===== src/rtl/io_out_capture.sv =====
// Captures every change of the accumulator output bus into a show-ahead FIFO
// drained by valid/ready, with a sticky overflow flag and a saturating drop counter.
module io_out_capture #(
  parameter int WIDTH  = 16,
  parameter int DEPTH  = 8,
  parameter int ADDR_W = 3,
  parameter int DROP_W = 8
) (
  input  logic              CLK,
  input  logic              reset,
  input  logic [WIDTH-1:0]  AccOut,
  input  logic              capture_en,
  output logic [WIDTH-1:0]  out_data,
  output logic              out_valid,
  input  logic              out_ready,
  output logic [ADDR_W:0]   count,
  output logic              full,
  output logic              overflow,
  output logic [DROP_W-1:0] drop_cnt
);

  localparam logic [ADDR_W:0] DepthCount = (ADDR_W+1)'(DEPTH);

  logic [WIDTH-1:0]  prev_q;
  logic [ADDR_W-1:0] wr_ptr_q, rd_ptr_q;
  logic [ADDR_W:0]   count_q, count_d;
  logic              overflow_q;
  logic [DROP_W-1:0] drop_cnt_q;
  logic [WIDTH-1:0]  mem_q [DEPTH];

  logic change, pop, push, drop;

  assign out_valid = (count_q != '0);
  assign full      = (count_q == DepthCount);
  assign count     = count_q;
  assign overflow  = overflow_q;
  assign drop_cnt  = drop_cnt_q;
  assign out_data  = out_valid ? mem_q[rd_ptr_q] : '0;

  assign change = capture_en && (AccOut != prev_q);
  assign pop    = out_valid && out_ready;
  // A full FIFO still accepts a push when the head leaves in the same cycle.
  assign push   = change && (!full || pop);
  assign drop   = change && full && !pop;

  always_comb begin
    // NOTE: default first so every path assigns count_d and no latch is inferred.
    count_d = count_q;
    unique case ({push, pop})
      2'b10:   count_d = count_q + (ADDR_W+1)'(1);
      2'b01:   count_d = count_q - (ADDR_W+1)'(1);
      default: count_d = count_q;
    endcase
  end

  // NOTE: sequential state uses non-blocking assignments so every register
  // samples the pre-edge values regardless of statement order.
  always_ff @(posedge CLK) begin
    if (reset) begin
      prev_q     <= '0;
      wr_ptr_q   <= '0;
      rd_ptr_q   <= '0;
      count_q    <= '0;
      overflow_q <= 1'b0;
      drop_cnt_q <= '0;
    end else begin
      prev_q  <= AccOut;
      count_q <= count_d;
      if (push) wr_ptr_q <= wr_ptr_q + ADDR_W'(1);
      if (pop)  rd_ptr_q <= rd_ptr_q + ADDR_W'(1);
      if (drop) begin
        overflow_q <= 1'b1;
        if (drop_cnt_q != '1) drop_cnt_q <= drop_cnt_q + DROP_W'(1);
      end
    end
  end

  // NOTE: storage is not reset; out_data is masked while empty, so stale
  // contents are never visible and the array can map onto plain RAM.
  always_ff @(posedge CLK) begin
    if (!reset && push) mem_q[wr_ptr_q] <= AccOut;
  end

endmodule


===== config.mk =====
export PLATFORM = ihp-sg13g2
export DESIGN_NAME = io_out_capture
export DESIGN_NICKNAME = d
export VERILOG_FILES = /design/src/rtl/io_out_capture.sv
export SDC_FILE = /design/constraint.sdc
export NUM_CORES = 1
export LEC_CHECK = 0
export BUFFER_PORTS_ARGS = -buffer_cell sg13g2_buf_2
export CELL_PAD_IN_SITES_DETAIL_PLACEMENT = 1
export CELL_PAD_IN_SITES_GLOBAL_PLACEMENT = 1
export CORE_MARGIN = 20
export CORE_UTILIZATION = 52
export CTS_CLUSTER_DIAMETER = 30
export DETAILED_ROUTE_END_ITERATION = 16
export PLACE_DENSITY = 0.82
export SLEW_MARGIN = 20
export SYNTH_ARGS = -nofsm -noshare
export SYNTH_HDL_FRONTEND = slang
export SYNTH_SLANG_ARGS = --single-unit

===== constraint.sdc =====
create_clock -name CLK -period 1.95 [get_ports CLK]
set_input_delay 0.39 -clock CLK [delete_from_list [all_inputs] [get_ports CLK]]
set_output_delay 0.39 -clock CLK [all_outputs]
set_load 0.02 [all_outputs]

Yosys cells after proc, flatten, opt, wreduce, memory -nomap -nowiden
Memory sizes are Yosys's and may differ from the RTL's. A register that Yosys moved wholly into a read port is not among the register bits.
Index checks and enable logic that the tools add are counted.
W data, S select, Z words.
{"block": "word_totals", "regBits": 35, "mem_bits_rw": 128, "inputBits": 20, "out_inout_bits": 31, "word_cells": 36, "memories": 1}
{"block": "classes", "n_addsub": 5, "eq_ne": 5, "muxes": 6, "reduce_logical": 13}
{"name": "mem_q", "words": 8, "word_bits": 16, "read_ports": 1, "rd_ports_with_merged_regs": 1, "write_ports": 1, "line_no": "29", "rtl": "logic [WIDTH-1:0] mem_q [DEPTH];"}
{"cell": "$mux W16", "n": 1}
{"cell": "$ne A16 B16 Y1", "n": 1}
{"cell": "$add A8 B1 Y8 const B", "n": 1}
{"cell": "$ne A8 B8 Y1 const B", "n": 1}
{"cell": "$pmux W4 S2", "n": 1}
{"cell": "$add A3 B1 Y3 const B", "n": 2}
{"cell": "$logic_and A1 B1 Y1", "n": 6}
{"cell": "$mux W3", "n": 2}
{"cell": "$add A4 B1 Y4 const B", "n": 1}
{"cell": "$eq A4 B4 Y1 const B", "n": 1}
{"cell": "$reduce_bool A4 Y1", "n": 1}
{"cell": "$sub A4 B1 Y4 const B", "n": 1}
{"cell": "$logic_not A1 Y1", "n": 3}
{"cell": "$eq A2 B1 Y1 const B", "n": 1}
{"cell": "$eq A2 B2 Y1 const B", "n": 1}
{"cell": "$mux W1", "n": 2}
{"cell": "$reduce_and A2 Y1", "n": 1}
{"cell": "$reduce_bool A2 Y1", "n": 1}
{"cell": "$logic_or A1 B1 Y1", "n": 1}

Longest topological paths before layout
Gate-level depths: netlist of the first run.
{"block": "logic_depth", "word_depth": 7, "ltp_mapped": 11, "ltp_nobuf": 6}

Least setup slack after synthesis of the first run
Ideal clock, no wire load.
{"block": "synth_timing", "kind": "input-to-reg", "from": "input port AccOut[13]", "to": "memory mem_q[0][10]", "setup_time_ns": 0.122, "t_arrival_ns": 1.481, "t_required_ns": 1.828, "slack_ns": 0.347, "stages": 11, "path_buffers": 5, "cell_sequence": "buf_8 -> xor2_1 -> nor4_1 -> nand4_1 -> buf_4 -> and2_2 -> buf_8 -> nand4_1 -> buf_8 -> buf_16 -> mux2_1"}
{"block": "synth_between", "elab_chain_len": 6}
{"element": "from (decl)", "line_no": "11", "rtl": "input logic [WIDTH-1:0] AccOut,"}
{"element": "$ne A16 B16 Y1", "line_no": "40", "rtl": "assign change = capture_en && (AccOut != prev_q);"}
{"element": "$logic_and A1 B1 Y1", "line_no": "40"}
{"element": "$logic_and A1 B1 Y1", "line_no": "43", "rtl": "assign push = change && (!full || pop);"}
{"element": "$logic_and A1 B1 Y1", "line_no": "81", "rtl": "if (!reset && push) mem_q[wr_ptr_q] <= AccOut;"}
{"element": "$mux W1", "line_no": "81"}
{"element": "$mux W1 (not written as such)", "line_no": "81"}
{"element": "to (decl)", "line_no": "29"}
No other way between the ends.

Worst setup path in the final report of the first run
{"block": "layout_timing", "from": "register prev_q[12]", "to": "memory mem_q[1][5]"}
{"block": "layout_between", "elab_chain_len": 6}
{"element": "from (decl)", "line_no": "24", "rtl": "logic [WIDTH-1:0] prev_q;"}
{"element": "from (signal assigned)", "line_no": "67", "rtl": "prev_q <= AccOut;"}
{"element": "$ne A16 B16 Y1", "line_no": "40"}
{"element": "$logic_and A1 B1 Y1", "line_no": "40"}
{"element": "$logic_and A1 B1 Y1", "line_no": "43"}
{"element": "$logic_and A1 B1 Y1", "line_no": "81"}
{"element": "$mux W1", "line_no": "81"}
{"element": "$mux W1 (not written as such)", "line_no": "81"}
No other way between the ends.

==> impl_metrics.tcl, run 1 <==
set metrics [dict create \
    status "finished, violations left" \
    violations "fanout limit" \
    grt_pass1_vias 5683 \
    min_path_type "in2reg" \
    fraction_of_layout_cells_with_a_size_suffix_above_1 0.161 \
    grt-busiest-layer "Metal2" \
    crit-reg2reg-launch "prev_q[12]" \
    simple_logic_cell_fraction_of_the_synthesized_area 0.0747 \
    multiInputGateArea_sq_mm 0.00538 \
    worst_setup_path_startpoint "prev_q[12]" \
    synth-compound-area-share 0.0194 \
    ff2ff_setup_slack_ns 0.14 \
    timing.final.hold_violations 0 \
    vias 5107 \
    pin_count_of_the_biggest_net_entering_global_routing 17 \
    finalWorstPathRequiredPeriod_ns 1.81 \
    final_report_max_slew_violation_count 0 \
    peakVddDrop_mv 6.51 \
    worst_setup_path_start_kind "flop" \
    worst-setup-path-type "reg2reg" \
    wirelength_microns 29000 \
    dr_vias_cell 5.92 \
    postCtsSetupRepairBufs 0 \
    netSwitchingFraction 0.182 \
    per_cell_routed_wire_length_microns 33.7 \
    rsz0062_at_grt "no" \
    buffer_ports.inserted 50 \
    synth.mux.area_fraction 0.248 \
    power.sequential.fraction 0.540 \
    clock_tree.buffer_depth 3 \
    place.gp.congestion 0.485 \
    clkLatencyLatePin_ns 0.38 \
    postRouteAntennaNets 0 \
    numCtsBuffers 49 \
    globalRouteOverflowTotal 0 \
    die_h_microns 208 \
    postSynthAreaPerCell_sq_um 25.6 \
    finish.instance_area_sq_mm 0.0176 \
    finalSetupViolations 0 \
    grt.metal3_usage 0.139 \
    maxCapViolations 0 \
    clkTransAtPathRegs_ns 0.03 \
    clock_sinks 166 \
    static-leakage-power_nw 648 \
    critPathArrivalTime_ns 2.06 \
    synthXorXnorAreaFrac 0.0227 \
    final_min_period_over_clock_period 0.928 \
    core_area_sq_mm 0.0272 \
    crit-reg2reg-capture "mem_q[1][5]" \
    post-dp-hpwl_microns 20400 \
    start_util 0.540 \
    yosys_reg_bits 166 \
    drt_first_pass_iters 4 \
    reg2regPathDepth 8 \
    register_area_sq_mm 0.00813 \
    slew_headroom 0.789 \
    synth_sequential_area_ratio 0.553 \
    n_fill_cell 1522 \
    die_width_microns 208 \
    yosysWarningCount 1 \
    nets 878 \
    grt_util_all_layers 0.0929 \
    fin_worst_skew_ns 0.0102 \
    ys_types 29 \
    internal_power_mw 8.21 \
    worst_ep_required_time_ns 2.20 \
    power-per-cell-area_mw_per_mm2 570 \
    detailedRoute.firstIterationViolations 200 \
    p_switching_mw 1.83 \
    max_freq_mhz 552 \
    fp-row-count 43 \
    metal4_use_gr 0.000207 \
    path_max_fanout 8 \
    clock_tree.root_cell "sg13g2_buf_8" \
    p_total_mw 10.0 \
    p_comb_frac 0.099 \
    antenna_cells_inserted 0 \
    placed_area_sq_mm 0.0161 \
    tritoncts "built" \
    grt_antenna_before_repair 0 \
    tap-cell-count 0 \
    post_synthesis_instance_total 574 \
    global_route.usage.metal2 0.244 \
    floorplan.die_area_sq_mm 0.0433 \
    timing_worst_slew_pin_value_ns 0.528 \
    drv_fanout 1 \
    cts_htree_levels 5 \
    main_combinational_cell_family_by_area_after_synthesis "multiplexers" \
    detail_route.drc_violations 0 \
    worst_setup_path_endpoint "mem_q[1][5]" \
    syn_to_final_growth_pct 19.8 \
    syn_area_sq_mm 0.0147 \
    clock_power_share 0.360 \
    io-pin-count 51 \
    endpoint_kind "flop" \
    first_pass_grt_wire_length_microns 44300 \
]
kinds of logic after synthesis:
| family | count (synthesis) |
|---|---|
| DFF | 166 |
| xor gates and xnor gates | 23 |
| and+or+nand+nor | 122 |
| buffers and inverters | 65 |
| other | 1 |
| muxes | 166 |
| AOI/OAI and AO/OA | 31 |
worst max-delay path, stage by stage, from the launching register on:
cell and delay [ns]:
sg13g2_dfrbpq_1 0.17, sg13g2_xor2_1 0.13, sg13g2_nor4_1 0.36, sg13g2_nand4_1 0.23
sg13g2_buf_1 0.13, sg13g2_and2_2 0.14, sg13g2_nand4_1 0.17, sg13g2_buf_4 0.19
sg13g2_mux2_1 0.17
worst min path at each step:
| stage | slack, ns | start | end | cells past startpoint |
|---|---|---|---|---|
| 2_1_floorplan | 0.30 | mem_q[3][0] | mem_q[3][0] | 1 |
| 3_3_place_gp | 0.28 | overflow | overflow | 2 |
| 3_5_place_dp | 0.29 | overflow | overflow | 2 |
| 4_1_cts | 0.18 | AccOut[10] | prev_q[10] | 2 |
| 5_1_grt | 0.17 | AccOut[10] | prev_q[10] | 2 |
| 6_report | 0.19 | AccOut[14] | prev_q[14] | 2 |
stage by stage:
| step | TNS, ns | cells | util | worst slack (ns) | hold WS, ns |
|---|---|---|---|---|---|
| floorplan | 0 | 739 | - | 0.347 | 0.299 |
| global placement | -10.83 | 807 | 0.590 | -0.133 | 0.277 |
| detailed placement | -7.30 | 807 | 0.590 | -0.121 | 0.291 |
| CTS | 0 | 862 | 0.647 | 0.0238 | 0.177 |
| global route | 0 | 862 | 0.647 | 0.0195 | 0.165 |
| finish | 0 | 862 | 0.647 | 0.140 | 0.192 |
state kept, by name (all words and copies together), names as in the netlist, named ones only:
| name | cells |
|---|---|
| count | 4 |
| overflow | 1 |
| drop_cnt | 8 |
| rd_ptr_q | 3 |
| wr_ptr_q | 3 |
| mem_q | 128 |
| prev_q | 16 |
placed cells by master, fill, tap and decap left out, drive strengths merged, types with 2 or more instances in the layout:
cell type,instances
buf,176
tiehi,166
dfrbpq,166
mux2,134
mux4,32
a21oi,28
nor2b,26
nand2,23
xor2,20
nand2b,17
nor2,17
nand4,13
inv,12
nand3,6
nor3,6
nor4,6
xnor2,3
and2,3
o21ai,2
or3,2
and3,2
layer usage:
layer	wire length, microns	up-vias	share of wire
Metal2	16400	2448	0.56
Metal4	472	0	0.016
Metal5	0	-	0
Metal1	-	2603	-
Metal3	12200	56	0.42
Yosys cell counts (all sizes together):
cell type / instances / area share
or4: 1 / 0.00099
nand3: 6 / 0.0037
and3: 2 / 0.0017
buf: 59 / 0.079
xnor2: 3 / 0.0030
nand2: 23 / 0.011
nor2: 17 / 0.0084
dfrbpq: 166 / 0.55
inv: 6 / 0.0022
nand4: 13 / 0.0096
o21ai: 2 / 0.0012
mux2: 134 / 0.17
nand2b: 17 / 0.010
nor4: 6 / 0.0044
and2: 3 / 0.0020
xor2: 20 / 0.020
a21oi: 28 / 0.017
nor3: 6 / 0.0042
or3: 2 / 0.0017
tiehi: 1 / 0.00049
a21o: 1 / 0.00086
mux4: 32 / 0.083
nor2b: 26 / 0.016
power by group through the flow:
stage               Combinational (mW)  Clock (mW)  Sequential [mW]
finish                           0.998        3.62             5.42
global route                      1.09        3.80             5.46
CTS                              0.998        3.63             5.42
detailed placement               0.970           0             5.45
global placement                 0.940           0             5.43
floorplan                        0.771           0             5.36
cell type report:
class | instances | area share
repair buffers | 127 | 0.0757
flip-flops and latches | 166 | 0.462
clock inverters | 6 | 0.00185
inverters | 6 | 0.00185
tie cells | 166 | 0.0684
multi-input cells | 342 | 0.305
clock buffers | 49 | 0.0854
what timing repair did:
item / CTS / global route
hold buffers: 0 / 0
gates resized for setup: 3 / 5
setup endpoints to repair: 16 / 10
(Power assumes the default switching activity.)
==> run 2: changes to the inputs <==
--- a/config.mk
+++ b/config.mk
@@ -5,13 +5,14 @@
 export SDC_FILE = /design/constraint.sdc
 export NUM_CORES = 1
 export LEC_CHECK = 0
-export BUFFER_PORTS_ARGS = -buffer_cell sg13g2_buf_2
 export CELL_PAD_IN_SITES_DETAIL_PLACEMENT = 1
 export CELL_PAD_IN_SITES_GLOBAL_PLACEMENT = 1
 export CORE_MARGIN = 20
-export CORE_UTILIZATION = 52
+export CORE_UTILIZATION = 54
 export CTS_CLUSTER_DIAMETER = 30
 export DETAILED_ROUTE_END_ITERATION = 16
+export DONT_BUFFER_PORTS = 1
+export GPL_TIMING_DRIVEN = 0
 export PLACE_DENSITY = 0.82
 export SLEW_MARGIN = 20
 export SYNTH_ARGS = -nofsm -noshare
==> run 2 against run 1 <==
Net effect: the run still ends with fanout limit unresolved; critical path type is now in2reg; worst hold slack got worse by 0.016 ns; combinational power increased by 7%; count of clock-buffer cells in the layout unchanged; sequential share of layout area decreased by 1.3 points; sequential power about the same; first-iteration DRC count increased by 4.5%.
==> impl_metrics.tcl, run 2 (same netlist as run 1, synthesis figures left out) <==
set metrics [dict create \
    status "finished, violations left" \
    violations "fanout limit" \
    pin_count_of_the_biggest_net_entering_global_routing 17 \
    layout.cells.most_common_list "sg13g2_tiehi, sg13g2_dfrbpq_1, sg13g2_mux2_1" \
    clock_sinks 166 \
    antenna_cells_inserted 0 \
    dr_vias_cell 5.92 \
    crit-reg2reg-launch "prev_q[15]" \
    per_cell_routed_wire_length_microns 35.1 \
    maxCapViolations 0 \
    worst_setup_path_startpoint "AccOut[12]" \
    static-leakage-power_nw 571 \
    timing.final.hold_violations 0 \
    p_total_mw 10.1 \
    detail_route.drc_violations 0 \
    worst_setup_path_start_kind "input pin" \
    power.sequential.fraction 0.537 \
    critPathArrivalTime_ns 2.11 \
    max_freq_mhz 539 \
    fp-row-count 42 \
    detailedRoute.firstIterationViolations 209 \
    fraction_of_layout_cells_with_a_size_suffix_above_1 0.178 \
    nets 854 \
    mostFrequentLayoutCell "sg13g2_tiehi" \
    numCtsBuffers 49 \
    grt_antenna_before_repair 0 \
    start_util 0.563 \
    globalRouteOverflowTotal 0 \
    clkLatencyLatePin_ns 0.37 \
    p_switching_mw 1.81 \
    drv_fanout 1 \
    cts_hold_buffers 0 \
    first_pass_grt_wire_length_microns 43900 \
    clock_tree.root_cell "sg13g2_buf_8" \
    syn_to_final_growth_pct 23.2 \
    tap-cell-count 0 \
    worst_hold_path.num_cells 2 \
    floorplan.die_area_sq_mm 0.0420 \
    most_flop_heavy_register "mem_q" \
    final_report_max_slew_violation_count 0 \
    wirelength_microns 29400 \
    finalWorstPathRequiredPeriod_ns 1.86 \
    die_h_microns 205 \
    io-pin-count 51 \
    tritoncts "built" \
    drt_first_pass_iters 4 \
    reg2regPathDepth 12 \
    buffer_ports.inserted 0 \
    slew_headroom 0.894 \
    peakVddDrop_mv 5.10 \
    grt_pass1_vias 5543 \
    grt_util_all_layers 0.0943 \
    place.gp.congestion 0.513 \
    core_area_sq_mm 0.0261 \
    power-per-cell-area_mw_per_mm2 555 \
    timing.hold.worst.start "AccOut[6]" \
    worst_ep_required_time_ns 2.20 \
    path_max_fanout 8 \
    timing_worst_slew_pin_value_ns 0.267 \
    endpoint_kind "flop" \
    fin_worst_skew_ns 0.00646 \
    clock_tree.buffer_depth 3 \
    clkTransAtPathRegs_ns 0.03 \
    min_path_type "in2reg" \
    final_min_period_over_clock_period 0.952 \
    die_width_microns 205 \
    post-dp-hpwl_microns 21300 \
    pre_cts_ws_ns -0.821 \
    finalSetupViolations 0 \
    clock_power_share 0.357 \
    p_comb_frac 0.107 \
    internal_power_mw 8.25 \
    postRouteAntennaNets 0 \
    final.setup.worst_slack_ns 0.0937 \
    n_fill_cell 1380 \
    place.detailed.instances 781 \
    largest_register_ffs 128 \
    worst-setup-path-type "in2reg" \
    netSwitchingFraction 0.180 \
    vias 4965 \
    cts_htree_levels 5 \
    post_layout_nonfiller_instances 838 \
]
## run 2: changes by cell type in the layout (fill, tap and decap cells not counted), moves of 3 or more
cell	change
sg13g2_buf_4	+9
sg13g2_buf_1	-17
sg13g2_buf_8	+14
sg13g2_nor4_2	+3
sg13g2_buf_2	-39
sg13g2_a21oi_2	+13
sg13g2_nor4_1	-3
sg13g2_a21oi_1	-13
sg13g2_buf_16	+9
## run 2: what timing repair did
action | CTS | global route
setup buffers | 2 | 0
hold endpoints to repair | 0 | 0
pin swaps | 2 | 2
endpoints found under the setup margin | 95 | 61
resized for setup | 65 | 20
## run 2: through the flow
step                TNS (ns)   util  area, sq um  hold slack [ns]
finish                     0  0.693        18100            0.177
global route        -0.00575  0.693        18100            0.152
CTS                  -0.0295  0.689        18000            0.165
detailed placement    -66.10  0.620        16200            0.310
global placement       -4.43  0.608        15900            0.308
floorplan                  0      -        15900            0.299
## run 2: cell type report
| type | count | area, sq um | share of cell area |
|---|---|---|---|
| buffer | 59 | 1190 | 0.0659 |
| timing repair buffer | 44 | 532 | 0.0293 |
| clock inverter | 6 | 32.7 | 0.00180 |
| inverter | 6 | 34.5 | 0.00190 |
| multi-input combinational | 342 | 5480 | 0.303 |
| clock buffer | 49 | 1500 | 0.0830 |
| tie | 166 | 1200 | 0.0665 |
| sequential | 166 | 8130 | 0.449 |
## run 2: power groups by stage
stage,Sequential [mW],Clock [mW],Combinational (mW)
finish,5.40,3.59,1.07
global route,5.43,3.75,1.16
CTS,5.40,3.61,1.04
detailed placement,5.43,0,0.982
global placement,5.40,0,0.915
floorplan,5.36,0,0.771
## run 2: worst paths after layout
check,to,slack (ns)
setup / recovery,mem_q[4][6],0.09
hold / removal,prev_q[6],0.18
setup reg to reg,mem_q[4][6],0.12
hold reg to reg,mem_q[7][9],0.32
## run 2: critical path: stages
cell and delay (ns):
sg13g2_buf_8 0.06, sg13g2_buf_2 0.13, sg13g2_xor2_1 0.13, sg13g2_nor4_1 0.18, sg13g2_nand4_1 0.23, sg13g2_buf_4 0.14
sg13g2_and2_2 0.09, sg13g2_buf_8 0.07, sg13g2_buf_4 0.10, sg13g2_nand4_1 0.07, sg13g2_buf_8 0.11, sg13g2_buf_16 0.08
sg13g2_buf_4 0.14, sg13g2_mux2_1 0.18
## run 2: layer usage
layer / vias up / wire length [microns] / GRT usage
Metal5: - / 0 / 0
Metal4: 0 / 261 / 0
Metal3: 40 / 12500 / 0.146
Metal2: 2375 / 16700 / 0.242
Metal1: 2550 / - / -
==> run 3: changes to the inputs <==
--- a/config.mk
+++ b/config.mk
@@ -8,12 +8,12 @@
 export CELL_PAD_IN_SITES_DETAIL_PLACEMENT = 1
 export CELL_PAD_IN_SITES_GLOBAL_PLACEMENT = 1
 export CORE_MARGIN = 20
-export CORE_UTILIZATION = 54
+export CORE_UTILIZATION = 55
 export CTS_CLUSTER_DIAMETER = 30
 export DETAILED_ROUTE_END_ITERATION = 16
 export DONT_BUFFER_PORTS = 1
 export GPL_TIMING_DRIVEN = 0
-export PLACE_DENSITY = 0.82
+export PLACE_DENSITY = 0.83
 export SLEW_MARGIN = 20
 export SYNTH_ARGS = -nofsm -noshare
 export SYNTH_HDL_FRONTEND = slang
==> constraint.sdc (replaced) <==
create_clock -name CLK -period 2.2 [get_ports CLK]
set_input_delay 0.44 -clock CLK [delete_from_list [all_inputs] [get_ports CLK]]
set_output_delay 0.44 -clock CLK [all_outputs]
set_load 0.02 [all_outputs]
==> run 3 against run 2 <==
Net effect: the flow still finishes with violations (fanout limit); power decreased by 12%; via count grew 0.14%; wire length fell by 1.4%; final area down 1.3%; sequential cell count is the same; register-to-register slack better by 0.13 ns; count of clock-buffer cells in the layout is the same; final cell count down 0.12%; sequential share of layout area grew 0.57 points; largest cell class unchanged.
==> impl_metrics.tcl, run 3 (same netlist as run 1, synthesis figures left out) <==
set metrics [dict create \
    clock_tree.buffer_depth 3 \
    violations "fanout limit" \
    clkTransAtPathRegs_ns 0.03 \
    grt_antenna_before_repair 0 \
    clkLatencyLatePin_ns 0.37 \
    postRouteAntennaNets 0 \
    grt_pass1_vias 5558 \
    vias 4972 \
    clock_tree.root_cell "sg13g2_buf_8" \
    globalRouteOverflowTotal 0 \
    n_fill_cell 1380 \
    rsz0062_at_grt "no" \
    slew_headroom 0.841 \
    peakVddDrop_mv 6.18 \
    clock_sinks 166 \
    place.gp.congestion 0.503 \
    register_area_sq_mm 0.00813 \
    pin_count_of_the_biggest_net_entering_global_routing 17 \
    finalWorstPathRequiredPeriod_ns 2.11 \
    die_h_microns 204 \
    pre_cts_ws_ns -0.651 \
    syn_to_final_growth_pct 21.6 \
    multiInputGateArea_sq_mm 0.00540 \
    timing.final.hold_violations 0 \
    maxCapViolations 0 \
    ff2ff_setup_slack_ns 0.25 \
    die_width_microns 204 \
    antenna_cells_inserted 0 \
    place.detailed.instances 781 \
    most_flop_heavy_register "mem_q" \
    detail_route.drc_violations 0 \
    final_report_max_slew_violation_count 0 \
    setup_total_negative_slack_ns 0 \
    start_util 0.568 \
    cts_hold_buffers 0 \
    p_total_mw 8.85 \
    final.setup.worst_slack_ns 0.0931 \
    worst_setup_path_start_kind "input pin" \
    max_freq_mhz 475 \
    largest_register_ffs 128 \
    status "finished, violations left" \
    post_layout_nonfiller_instances 837 \
    nets 853 \
    timing_worst_slew_pin_value_ns 0.398 \
    dr_vias_cell 5.94 \
    final_min_period_over_clock_period 0.958 \
    fin_worst_skew_ns 0.00580 \
    finalSetupViolations 0 \
    post-route-util 0.690 \
    fp-row-count 42 \
    power-per-cell-area_mw_per_mm2 495 \
    first_pass_grt_wire_length_microns 43600 \
    worst-setup-path-type "in2reg" \
    core_area_sq_mm 0.0259 \
    floorplan.die_area_sq_mm 0.0414 \
    wirelength_microns 29000 \
    layout.cells.most_common_list "sg13g2_dfrbpq_1, sg13g2_tiehi, sg13g2_mux2_1" \
    grt_util_all_layers 0.0946 \
    critPathArrivalTime_ns 2.35 \
    drt_first_pass_iters 4 \
    detailedRoute.firstIterationViolations 224 \
    per_cell_routed_wire_length_microns 34.7 \
    tap-cell-count 0 \
    tritoncts "built" \
    post-dp-hpwl_microns 21200 \
    numCtsBuffers 49 \
    buffer_ports.inserted 0 \
    fraction_of_layout_cells_with_a_size_suffix_above_1 0.137 \
    min_path_type "in2reg" \
    worst_ep_required_time_ns 2.45 \
    drv_fanout 1 \
    io-pin-count 51 \
    endpoint_kind "flop" \
    cts_htree_levels 5 \
    static-leakage-power_nw 563 \
    path_max_fanout 8 \
]
-- run 3: layout make-up --
cell class,count,area share
buffer,59,0.0652
clock buffer,49,0.0841
clock inverter,6,0.00183
inverter,6,0.00183
multi-input combinational,342,0.302
sequential,166,0.455
tie,166,0.0674
timing repair buffer,43,0.0230
-- run 3: worst max-delay path: stages --
cell	delay [ns]
sg13g2_buf_8	0.06
sg13g2_buf_1	0.15
sg13g2_xor2_1	0.14
sg13g2_nor4_1	0.21
sg13g2_nand4_1	0.24
sg13g2_buf_4	0.15
sg13g2_and2_2	0.10
sg13g2_buf_8	0.07
sg13g2_nand4_1	0.07
sg13g2_buf_8	0.11
sg13g2_buf_16	0.08
sg13g2_buf_1	0.28
sg13g2_mux2_1	0.24
-- run 3: timing repair --
item / in CTS / in global routing
endpoints found under the setup margin: 66 / 69
pin swaps: 1 / 1
setup buffers: 0 / 1
resized for setup: 17 / 20
-- run 3: final timing paths --
check                end  cells after the start   startpoint
max          mem_q[0][6]                     13   AccOut[11]
min reg2reg  mem_q[6][7]                      1  mem_q[6][7]
min            prev_q[7]                      2    AccOut[7]
max reg2reg  mem_q[0][6]                     11   prev_q[11]
-- run 3: through the flow --
stage	area, sq um	hold WS (ns)
after floorplan	15900	0.299
after global placement	15900	0.308
after detailed placement	16200	0.310
after CTS	17800	0.205
after global routing	17900	0.195
final	17900	0.224
-- run 3: report_power, final --
part / total (mW) / internal [mW] / switching [mW]
sequential: 4.78 / 4.63 / 0.152
clock: 3.16 / 2.16 / 0.998
combinational: 0.905 / 0.490 / 0.415
-- run 3: metal layers --
metal / part of all wire / track usage / wire length (microns)
Metal2: 0.56 / 0.242 / 16100
Metal3: 0.43 / 0.147 / 12500
Metal4: 0.012 / 0 / 361
Metal5: 0 / 0 / 0
